==> config.mk <==
export PLATFORM = ihp-sg13g2
export DESIGN_NAME = iiitb_bm_acc
export DESIGN_NICKNAME = d
export VERILOG_FILES = /design/src/rtl/iiitb_bm_acc.sv
export SDC_FILE = /design/constraint.sdc
export NUM_CORES = 1
export LEC_CHECK = 0
export BUFFER_PORTS_ARGS = -buffer_cell sg13g2_buf_4
export CAP_MARGIN = 5
export CORE_MARGIN = 17
export CORE_UTILIZATION = 52
export DETAILED_ROUTE_END_ITERATION = 6
export HOLD_SLACK_MARGIN = 0.1
export PLACE_DENSITY = 0.72
export REMOVE_ABC_BUFFERS = 1
export SLEW_MARGIN = 30
export SYNTH_ARGS = -nofsm -noshare
export SYNTH_HDL_FRONTEND = slang
export SYNTH_SLANG_ARGS = --single-unit
==> constraint.sdc <==
create_clock -name clk -period 2.15 [get_ports clk]
set_input_delay 0.43 -clock clk [delete_from_list [all_inputs] [get_ports clk]]
set_output_delay 0.43 -clock clk [all_outputs]
set_load 0.03 [all_outputs]
==> src/rtl/iiitb_bm_acc.sv <==
`default_nettype none
// ============================================================================
// Module   : iiitb_bm_acc
// Purpose  : Saturating frame accumulator for signed Booth-multiplier products.
//            Sums N products per frame, then offers the clamped frame sum and
//            a sticky overflow flag to the next stage.
// Ports    : clk        rising-edge clock
//            reset      asynchronous, active-low reset
//            clear      synchronous frame abort (drops partial frame / result)
//            in_valid   in_p holds a product
//            in_ready   block accepts a product (state ACC)
//            in_p       PW-bit signed product
//            out_valid  out_sum / out_sat valid (state HOLD)
//            out_ready  consumer takes the result
//            out_sum    AW-bit signed saturated frame sum
//            out_sat    at least one add in the frame saturated
// Revision : 1.0 - initial release
// ============================================================================
module iiitb_bm_acc #(
    parameter int PW = 8,
    parameter int AW = 12,
    parameter int N  = 4
) (
    input  logic          clk,
    input  logic          reset,
    input  logic          clear,
    input  logic          in_valid,
    output logic          in_ready,
    input  logic [PW-1:0] in_p,
    output logic          out_valid,
    input  logic          out_ready,
    output logic [AW-1:0] out_sum,
    output logic          out_sat
);

    // Counter is at least one bit wide so that N=1 still elaborates.
    localparam int              c_cw   = (N > 1) ? $clog2(N) : 1;
    localparam logic [c_cw-1:0] c_last = c_cw'(N - 1);
    localparam logic [c_cw-1:0] c_one  = c_cw'(1);

    localparam logic [0:0] c_acc  = 1'b0;
    localparam logic [0:0] c_hold = 1'b1;

    localparam logic [AW-1:0] c_max = {1'b0, {(AW-1){1'b1}}};
    localparam logic [AW-1:0] c_min = {1'b1, {(AW-1){1'b0}}};

    logic [0:0]      r_state;
    logic [0:0]      w_state_nxt;
    logic [AW-1:0]   r_acc;
    logic [c_cw-1:0] r_cnt;
    logic            r_sticky;
    logic [AW-1:0]   r_sum;
    logic            r_sat;

    logic            w_accept;
    logic            w_last;
    logic [AW:0]     w_ext;
    logic [AW:0]     w_raw;
    logic            w_ovf;
    logic [AW-1:0]   w_clamped;

    // Handshake outputs depend on state only.
    assign in_ready  = (r_state == c_acc);
    assign out_valid = (r_state == c_hold);
    assign out_sum   = r_sum;
    assign out_sat   = r_sat;

    assign w_accept = in_valid & in_ready;
    assign w_last   = (r_cnt == c_last);

    // One guard bit: the sum of two AW-bit signed values always fits in AW+1
    // bits, and an overflow shows up as the top two bits disagreeing.
    assign w_ext     = {{(AW+1-PW){in_p[PW-1]}}, in_p};
    assign w_raw     = {r_acc[AW-1], r_acc} + w_ext;
    assign w_ovf     = (w_raw[AW] != w_raw[AW-1]);
    assign w_clamped = w_ovf ? (w_raw[AW] ? c_min : c_max) : w_raw[AW-1:0];

    always_ff @(posedge clk or negedge reset) begin
        if (!reset) begin
            r_state <= c_acc;
        end else begin
            r_state <= w_state_nxt;
        end
    end

    always_comb begin
        w_state_nxt = r_state;
        if (clear) begin
            w_state_nxt = c_acc;
        end else begin
            case (r_state)
                c_acc:   if (w_accept && w_last) w_state_nxt = c_hold;
                c_hold:  if (out_ready)          w_state_nxt = c_acc;
                default: w_state_nxt = c_acc;
            endcase
        end
    end

    always_ff @(posedge clk or negedge reset) begin
        if (!reset) begin
            r_acc    <= '0;
            r_cnt    <= '0;
            r_sticky <= 1'b0;
            r_sum    <= '0;
            r_sat    <= 1'b0;
        end else if (clear) begin
            r_acc    <= '0;
            r_cnt    <= '0;
            r_sticky <= 1'b0;
            r_sum    <= '0;
            r_sat    <= 1'b0;
        end else if (w_accept) begin
            r_acc    <= w_clamped;
            r_sticky <= r_sticky | w_ovf;
            if (w_last) begin
                // Frame complete: publish the result and rewind the count.
                r_cnt <= '0;
                r_sum <= w_clamped;
                r_sat <= r_sticky | w_ovf;
            end else begin
                r_cnt <= r_cnt + c_one;
            end
        end else if (out_valid && out_ready) begin
            // Result taken: start the next frame from zero; the published
            // result registers keep their last value.
            r_acc    <= '0;
            r_cnt    <= '0;
            r_sticky <= 1'b0;
        end
    end

endmodule
`default_nettype wire
Yosys cells after proc, flatten, opt, wreduce, memory -nomap -nowiden
Index checks and enable logic that the tools add are counted.

Latch bits: 0. Logic and storage cells: 41. Memories kept: 0. Register bits: 29. Input port bits: 13. RAM bits: 0. Memory bits (read-only): 0.

Add/sub/neg operators: 2. Bitwise gates (word level): 3. Reductions and logical operators: 6. Shift operators: 0. Order comparisons: 0. Div/mod/pow operators: 0. Multiply operators: 0. Equality and inequality tests: 2. Muxes and demuxes: 22.

Operators by type and width (count): $mux W12 (8); $add A12 B8 Y13 (1); $mux W1 (9); $mux W2 (4); $reduce_bool A2 Y1 (2); $reduce_bool A3 Y1 (1); $add A2 B1 Y2 const B (1); $eq A2 B2 Y1 const B (1); $logic_and A1 B1 Y1 (2); $pmux W1 S2 (1); $reduce_and A2 Y1 (1); $and A1 B1 Y1 (1); $ne A1 B1 Y1 (1); $not A1 Y1 (1); $or A1 B1 Y1 (1).

Depth between registers and ports, before layout
Gate-level depths: netlist (run 1).

Word-level depth: 6. Depth in mapped cells: 9.

Worst setup path after synthesis (run 1)
OpenSTA, ideal clock, no wires.

Path type: input to register. Start: in in_p[1]. End: reg r_acc[10]. Library setup time: 133 ps. Arrival: 1502 ps. Stages on the path: 9. Path slack: 516 ps. Path buffers: 2. Cell sequence: a22oi_1 -> o21ai_1 -> a21o_1 -> buf_8 -> nand3_1 -> buf_4 -> a221oi_1 -> or4_1 -> nand4_1.

Longest elaborated chain between the ends: 5. Elaborated cells on any way between the ends: 6.

Ends and longest elaborated chain: from (decl) (RTL line 29) `input logic [PW-1:0] in_p,`; $add A12 B8 Y13 * (RTL line 74) `assign w_raw = {r_acc[AW-1], r_acc} + w_ext;`; $mux W12 / $ne A1 B1 Y1 (equally long branches) (RTL line 76, 75); $mux W12 * (RTL line 76) `assign w_clamped = w_ovf ? (w_raw[AW] ? c_min : c_max) : w_raw[AW-1:0];`; $mux W12 * (RTL line 112) `end else if (w_accept) begin`; $mux W12 * (RTL line 106) `end else if (clear) begin`; to (signal assigned) (RTL line 113) `r_acc <= w_clamped;`; to (decl) (RTL line 49) `logic [AW-1:0] r_acc;`.

Mark *: on every way between the ends. The rest lies on a longest branch, timed or not. A chain may end at the register's enable or synchronous reset.

Worst setup path after layout (run 1)
Start: in in_p[0]. End: reg r_sum[4] (netlist: out_sum[4]).

Longest elaborated chain between the ends: 6. Elaborated cells on any way between the ends: 7.

Ends and longest elaborated chain: $add A12 B8 Y13 * (RTL line 74); $mux W12 / $ne A1 B1 Y1 (equally long branches) (RTL line 76, 75); $mux W12 * (RTL line 76); $mux W12 * (RTL line 115) `if (w_last) begin`; $mux W12 * (RTL line 112); $mux W12 * (RTL line 106); to (signal assigned) (RTL line 118) `r_sum <= w_clamped;`; to (decl) (RTL line 52) `logic [AW-1:0] r_sum;`.

Mark *: on every way between the ends. The rest lies on a longest branch, timed or not. The select of a mux whose other input is x is not followed.

==> results of run 1 <==
[worst max path at each step]
stage,start,to,slack (ns),cells after the start
detailed placement,in_p[0],out_sum[5]$_DFFE_PN0P_,0.20,9
finish,in_p[0],out_sum[4]$_DFFE_PN0P_,0.39,9
global route,r_acc[5]$_DFFE_PN0P_,out_sum[3]$_DFFE_PN0P_,0.28,8
global placement,in_p[0],out_sum[5]$_DFFE_PN0P_,0.24,9
floorplan,in_p[1],r_acc[10]$_DFFE_PN0P_,0.42,7
CTS,in_p[0],out_sum[4]$_DFFE_PN0P_,0.43,9
[Yosys cell counts, types with 7 or more instances]
cell	n	area share [%]
a21o_1	11	3.9
nor2_1	18	3.7
o21ai_1	26	6.7
a21oi_1	14	3.6
nand2_1	35	7.2
nand2b_1	8	2.0
dfrbpq_1	29	40
nand4_1	9	2.8
xnor2_1	8	3.3
and2_1	12	3.1
nor3_1	9	2.3
a221oi_1	7	2.9
nand3_1	11	2.8
[layer usage]
metal	up-vias	part of all wire, %
Metal1	989	-
Metal2	863	55
Metal3	45	42
Metal4	0	2.7
Metal5	-	0
[registers in the layout, indices dropped and copies added, names as in the netlist]
signal,cells
out_sum,12
r_cnt,2
r_sticky,1
r_acc,12
out_sat,1
out_valid,1
[layout make-up]
| type | count | area share [%] |
|---|---|---|
| multi-input cells | 202 | 48.8 |
| flip-flops and latches | 29 | 34.7 |
| repair buffers | 41 | 12.1 |
| clock buffers | 9 | 3.19 |
| inverters | 6 | 0.798 |
| clock inverters | 3 | 0.399 |
[critical path, cell delays in order]
cell	delay [ns]
buf_4	0.08
a22oi_1	0.08
o21ai_1	0.21
a21o_1	0.27
nand3_1	0.19
buf_1	0.17
and2_1	0.15
nor2_1	0.15
a21o_1	0.15
[cells by family after synthesis]
| group | count (synthesis) |
|---|---|
| buf+inv | 15 |
| xor+xnor | 13 |
| compound gates | 61 |
| flops | 29 |
| mux | 1 |
| simple gates | 127 |
[stage by stage]
step,cell area [um^2],hold WS [ns],worst slack [ns]
final,4090,0.287,0.385
after floorplan,3450,0.274,0.415
after detailed placement,3940,0.279,0.198
after global placement,3940,0.275,0.242
after global routing,4090,0.307,0.279
after CTS,4090,0.291,0.426
[power breakdown]
group          internal [mW]  switching, mW  total, mW
clock                  0.157          0.131      0.288
sequential             0.776         0.0308      0.807
combinational         0.0984          0.143      0.242
total                   1.03          0.305       1.34
==> flow_summary.ini, run 1 <==
[yosys]
synth-simple-area-share_pct = 32.4
netlist_area_um2 = 3550
yosysSeqAreaShare_pct = 40.1
synth_comb_area_leader = simple AND/OR/NAND/NOR gates
synth_cell_types = 30
synthXorXnorAreaFrac_pct = 5.32
yosysWarnings = 1
synth-seq-cells = 29
synth_compound_area_share_pct = 18.1
avgSynthCellArea_um2 = 14.4
synth_ff_type = dfrbpq_1
post_synth_inst_count = 246
muxShareOfSynthArea_pct = 0.512

[sta]
skew_ns = 0.00580
min_period_ns = 1.76
timing.fmax_mhz = 567
period_share_pct = 82.1
rsz0062_at_grt = no
finalHoldViolCount = 0
setup_viol = 0
maxSlewHeadroom_pct = 78.4
drv_fanout = 0
maxSlewViolCount = 0
worst_pin_slew_ns = 0.541
setup-tns-final_ns = 0

[setup_path]
worstPathMaxFanout = 8
r2r_start = r_acc[0]$_DFFE_PN0P_
endpoint_kind = flop
criticalPathCategory = in2reg
start_kind = primary input
worstReg2RegEnd = out_sum[4]$_DFFE_PN0P_
cp.required_ns = 2.26
cp.arrival_ns = 1.87
r2r_slack_ns = 0.42
ff2ff_path_depth = 8

[clocking]
clkSlewWorstSetupHoldPaths_ns = 0.04
post_cts_resized = 0
tritoncts.num_buffers = 9
cts_setup_buffers = 0
cts_sinks = 29
cts_buffer_depth = 2
holdBufCountCts = 0
clockRootBuffer = buf_4
htree_levels = 3
clock_latency_ns = 0.22
cts_tree = built

[global_routing]
use_metal3_pct = 10.6
grt_start_max_net_pins = 9
use_metal4_pct = 0.245
grt_use_total_pct = 7.31
grt_first_pass_wirelength_mm = 11.2
top_usage_layer = Metal2
overflow = 0
grt_pass1_vias = 1819
use_metal2_pct = 19.6
antenna_found_initial = 0

[flow_run]
maxCapViolCount = 0

[die]
rows = 21
initial_utilization_pct = 54.4
dieHeight_um = 117
coreArea_um2 = 6520
dieArea_um2 = 13600
ios = 28
die_w_um = 117
tap_cells = 0

[finish]
seqCellArea_um2 = 1420
layout_common_cells = buf_4, nand2_1, dfrbpq_1, o21ai_1, nor2_1
fillCellCount = 362
nets = 302
fin_cells = 290
multi_input_area_um2 = 2000
drive_gt1_share_pct = 13.8
syn_to_final_growth_pct = 15.4
fin_util_pct = 62.8
num_antenna_cells = 0
layout_commonest_cell = buf_4

[placement]
dpl.hpwl_mm = 5.41
dp_cells = 278
port_buffers = 27
gp_congestion = 0.485

[drt]
drt-pass1-iter-count = 4
vias = 1897
drt-total-wl_mm = 6.88
post_drt_wl_per_cell_um = 23.7
postRouteAntennaNets = 0
first_iter_violations = 148
drc = 0
wl_metal4_um = 184
metal3WireLength_mm = 2.88
wl_metal2_mm = 3.81
vias_per_cell = 6.54

[worst_hold_path]
hp-start = out_sum[1]$_DFFE_PN0P_
hold_path.class = reg2reg
hold_depth = 2
min_to = out_sum[1]$_DFFE_PN0P_

[pwr]
cellPowerDensity_nw_per_um2 = 327
p_leak_nw = 171
finalPower_mw = 1.34
ir_drop_mv = 5.91

[run_status]
outcome = completed
No activity file was read; power rests on OpenSTA's default activity.
==> run 2, diff against run 1 <==
Clock period 2.15 ns to 1.7 ns, I/O delays scaled along.
==> run 2 against run 1 <==
Non-clock buffer count rose by 9. Die area did not move. Via count rose by 0.32%. Sequential cell count did not move. Sequential share of layout area fell by 0.84 points.
==> flow_summary.ini, run 2 (same netlist as run 1, synthesis figures left out) <==
[run_status]
outcome = completed

[setup_path]
worstReg2RegEnd = out_sum[4]$_DFFE_PN0P_
worstPathMaxFanout = 8
crit_path_frequent_cell = a21o_1
cp_slowest_cell = dfrbpq_1
start_kind = flop
crit_path_max_incr_delay_ns = 0.23
cp.arrival_ns = 1.62
endpoint_kind = flop
cp-startpoint = r_acc[0]$_DFFE_PN0P_
cp.required_ns = 1.80
criticalPathCategory = reg2reg
r2r_slack_ns = 0.18
cp_cell_sequence = a22oi_1 -> o21ai_1 -> a21o_1 -> nand3_1 -> buf_2 -> and2_2 -> nor2_1 -> a21o_1
r2r_start = r_acc[0]$_DFFE_PN0P_
ff2ff_path_depth = 8
endpoint = out_sum[4]$_DFFE_PN0P_

[finish]
fillCellCount = 355
nets = 311
fin_cells = 299
layout_commonest_cell = buf_4
layout_common_cells = buf_4, nand2_1, dfrbpq_1, o21ai_1, buf_1
num_antenna_cells = 0
syn_to_final_growth_pct = 18.3
drive_gt1_share_pct = 14.7

[sta]
finalHoldViolCount = 0
maxSlewHeadroom_pct = 88.5
min_period_ns = 1.52
rsz0062_at_grt = no
period_share_pct = 89.2
drv_fanout = 0
timing.fmax_mhz = 659
setup_viol = 0
fin_ws_ns = 0.184
worst_pin_slew_ns = 0.288
maxSlewViolCount = 0
skew_ns = 0.00606

[placement]
dp_cells = 286
dp_slack_ns = -0.0104
dpl.hpwl_mm = 5.62
gp_congestion = 0.483
port_buffers = 27

[global_routing]
grt_pass1_vias = 1856
grt_first_pass_wirelength_mm = 11.4
antenna_found_initial = 0
overflow = 0
grt_start_max_net_pins = 9
grt_use_total_pct = 7.54

[drt]
wl_metal2_mm = 3.75
drc = 0
drt-total-wl_mm = 7.13
vias = 1903
metal3WireLength_mm = 3.04
postRouteAntennaNets = 0
first_iter_violations = 115
highest_layer = Metal4
drt-pass1-iter-count = 4
vias_per_cell = 6.36
wl_metal4_um = 341
post_drt_wl_per_cell_um = 23.9

[die]
initial_utilization_pct = 54.4
die_w_um = 117
dieHeight_um = 117
rows = 21
tap_cells = 0
ios = 28
dieArea_um2 = 13600
coreArea_um2 = 6520

[clocking]
cts_sinks = 29
clockRootBuffer = buf_4
clock_latency_ns = 0.22
htree_levels = 3
tritoncts.num_buffers = 9
cts_buffer_depth = 2
cts_tree = built
clkSlewWorstSetupHoldPaths_ns = 0.04

[pwr]
cellPowerDensity_nw_per_um2 = 411
ir_drop_mv = 2.49
p_leak_nw = 165

[flow_run]
maxCapViolCount = 0

[worst_hold_path]
hold_path.class = in2reg
==> run 2: cell types whose count changed in the layout (fill, tap and decap cells not counted), sizes merged <==
| cell | before | now |
|---|---|---|
| buf | 50 | 59 |
==> run 2: layer usage <==
layer | vias to the layer above | global-route usage [%]
Metal1 | 1009 | -
Metal2 | 838 | 19.7
Metal3 | 56 | 11.3
Metal4 | 0 | 0.210
Metal5 | - | 0
==> run 2: what timing repair did <==
action | 4_1_cts | 5_1_grt
gates resized for setup | 0 | 1
setup buffers | 0 | 1
setup endpoints to repair | 0 | 2
hold buffers | 0 | 0
==> run 2: final cells by class <==
cell class              count  area (um^2)  area share (%)
multi-input cells         202         2000            47.6
clock inverters             3         16.3           0.389
flip-flops and latches     29         1420            33.9
clock buffers               9          131            3.12
repair buffers             50          595            14.2
inverters                   6         32.7           0.779
==> run 2: worst min path at each step <==
stage,startpoint,to,depth (start not counted)
after detailed placement,out_sum[7]$_DFFE_PN0P_,out_sum[7]$_DFFE_PN0P_,2
after floorplan,r_sticky$_DFFE_PN0P_,r_sticky$_DFFE_PN0P_,2
after CTS,clear,out_valid$_DFF_PN0_,2
after global placement,out_sum[9]$_DFFE_PN0P_,out_sum[9]$_DFFE_PN0P_,2
after global routing,clear,out_valid$_DFF_PN0_,2
final,clear,out_valid$_DFF_PN0_,2
==> run 2: per-stage QoR <==
step                hold WS [ns]  power, mW  setup TNS (ns)  area [um^2]  utilization, %
global route               0.249       1.80               0         4190            64.4
detailed placement         0.279       1.35         -0.0225         4040            62.0
floorplan                  0.274       1.23               0         3450               -
global placement           0.275       1.35         -0.0179         4040            62.0
CTS                        0.257       1.73               0         4180            64.2
finish                     0.268       1.72               0         4190            64.4
==> run 2: worst max-delay path: cells and delay by family (launching register included) <==
kind | cells | cell delay, ns
compound gates | 4 | 0.61
flops | 1 | 0.23
buf+inv | 1 | 0.14
simple gates | 3 | 0.42
==> run 2: report_power, final <==
part | total (mW) | internal, mW | switching [mW]
clock network | 0.375 | 0.199 | 0.176
logic | 0.328 | 0.142 | 0.186
registers | 1.02 | 0.981 | 0.0375
==> run 3, diff against run 2 <==
Settings changed: BUFFER_PORTS_ARGS -buffer_cell sg13g2_buf_4 to -buffer_cell sg13g2_buf_2, CORE_UTILIZATION 52 to 55, PLACE_DENSITY 0.72 to 0.75.
==> run 3 against run 2 <==
Non-clock buffer count rose by 4. Critical path depth did not move. Design area is 2.8% lower. Critical endpoint unchanged.
==> flow_summary.ini, run 3 (same netlist as run 1, synthesis figures left out) <==
[sta]
maxSlewHeadroom_pct = 89.3
fin_ws_ns = 0.136
rsz0062_at_grt = no
finalHoldViolCount = 0
drv_fanout = 0
setup_viol = 0
worst_pin_slew_ns = 0.268
min_period_ns = 1.56
maxSlewViolCount = 0
whs_ns = 0.274
setup-tns-final_ns = 0
period_share_pct = 92.0
timing.fmax_mhz = 639
skew_ns = 0.00688

[finish]
stdcell_area_um2 = 4080
fin_util_pct = 67.7
drive_gt1_share_pct = 14.9
nets = 315
fillCellCount = 310
num_antenna_cells = 0
syn_to_final_growth_pct = 15.0
layout_commonest_cell = nand2_1
layout_common_cells = nand2_1, buf_2, dfrbpq_1, o21ai_1, buf_1
fin_cells = 303

[placement]
gp_congestion = 0.498
dp_cells = 291
dpl.hpwl_mm = 5.64
dp_slack_ns = 0.00947
port_buffers = 27
place_area_um2 = 3930

[pwr]
p_leak_nw = 141
finalPower_mw = 1.72
cellPowerDensity_nw_per_um2 = 421
ir_drop_mv = 3.81

[setup_path]
criticalPathCategory = reg2reg
critical_path.top_delay_family = compound AO/OA/AOI/OAI gates
cp.arrival_ns = 1.67
crit_buf_inv = 1
crit_path_frequent_cell = a21o_1
cp.required_ns = 1.81
cp_slowest_cell = dfrbpq_1
worstPathMaxFanout = 6
cp_cell_sequence = a22oi_1 -> o21ai_1 -> a21o_1 -> nand3_1 -> buf_1 -> and2_1 -> nor2_1 -> a21o_1
start_kind = flop
crit_path_max_incr_delay_ns = 0.24
endpoint_kind = flop

[global_routing]
antenna_found_initial = 0
grt_pass1_vias = 1895
grt_use_total_pct = 8.06
overflow = 0
grt_start_max_net_pins = 9
grt_first_pass_wirelength_mm = 11.5

[drt]
vias = 1963
wl_metal2_mm = 3.59
vias_per_cell = 6.48
drc = 0
drt-pass1-iter-count = 4
postRouteAntennaNets = 0
metal3WireLength_mm = 3.07
first_iter_violations = 102
post_drt_wl_per_cell_um = 23.3
drt-total-wl_mm = 7.05
wl_metal4_um = 389

[clocking]
htree_levels = 3
tritoncts.num_buffers = 9
clockRootBuffer = buf_4
cts_setup_buffers = 0
cts_sinks = 29
post_cts_resized = 0
holdBufCountCts = 0
cts_tree = built
clkSlewWorstSetupHoldPaths_ns = 0.04
cts_buffer_depth = 2
clock_latency_ns = 0.22

[die]
rows = 20
dieArea_um2 = 13100
ios = 28
die_w_um = 114
initial_utilization_pct = 58.9
dieHeight_um = 114
tap_cells = 0
coreArea_um2 = 6020

[worst_hold_path]
hold_path.class = in2reg

[run_status]
outcome = completed

[flow_run]
maxCapViolCount = 0
[run 3: power by group]
group | switching, mW | total, mW | internal (mW)
sequential | 0.0398 | 1.02 | 0.981
combinational | 0.192 | 0.325 | 0.133
clock | 0.173 | 0.372 | 0.198
[run 3: path summary, 6_finish.rpt]
check,from,to,slack [ns],depth (start not counted)
worst min-delay path,clear,out_valid$_DFF_PN0_,0.27,2
max in group asynchronous,reset,out_sum[10]$_DFFE_PN0P_,1.05,2
min in group asynchronous,reset,out_sum[1]$_DFFE_PN0P_,0.35,1
worst max register to register,r_acc[0]$_DFFE_PN0P_,out_sum[4]$_DFFE_PN0P_,0.14,8
worst min register to register,out_sum[7]$_DFFE_PN0P_,out_sum[7]$_DFFE_PN0P_,0.28,2
worst max-delay path,r_acc[0]$_DFFE_PN0P_,out_sum[4]$_DFFE_PN0P_,0.14,8
[run 3: cell type report]
cell class                      count  area, um^2  share of cell area, %
Timing Repair Buffer               54         481                   11.8
Clock inverter                      3        16.3                  0.401
Clock buffer                        9         131                   3.20
Sequential cell                    29        1420                   34.8
Multi-Input combinational cell    202        2000                   49.0
Inverter                            6        32.7                  0.801
[run 3: worst register-to-register path, stage delays in order (launching register included)]
cell and delay, ns:
dfrbpq_1 0.24, a22oi_1 0.10, o21ai_1 0.19, a21o_1 0.22
nand3_1 0.14, buf_1 0.14, and2_1 0.14, nor2_1 0.14
a21o_1 0.14
[run 3: routing by layer]
layer   part of all wire, %  up-vias  global-route usage (%)
Metal1                    -     1018                       -
Metal2                   51      870                    20.4
Metal3                   44       75                    12.3
Metal4                  5.5        0                   0.481
Metal5                    0        -                       0
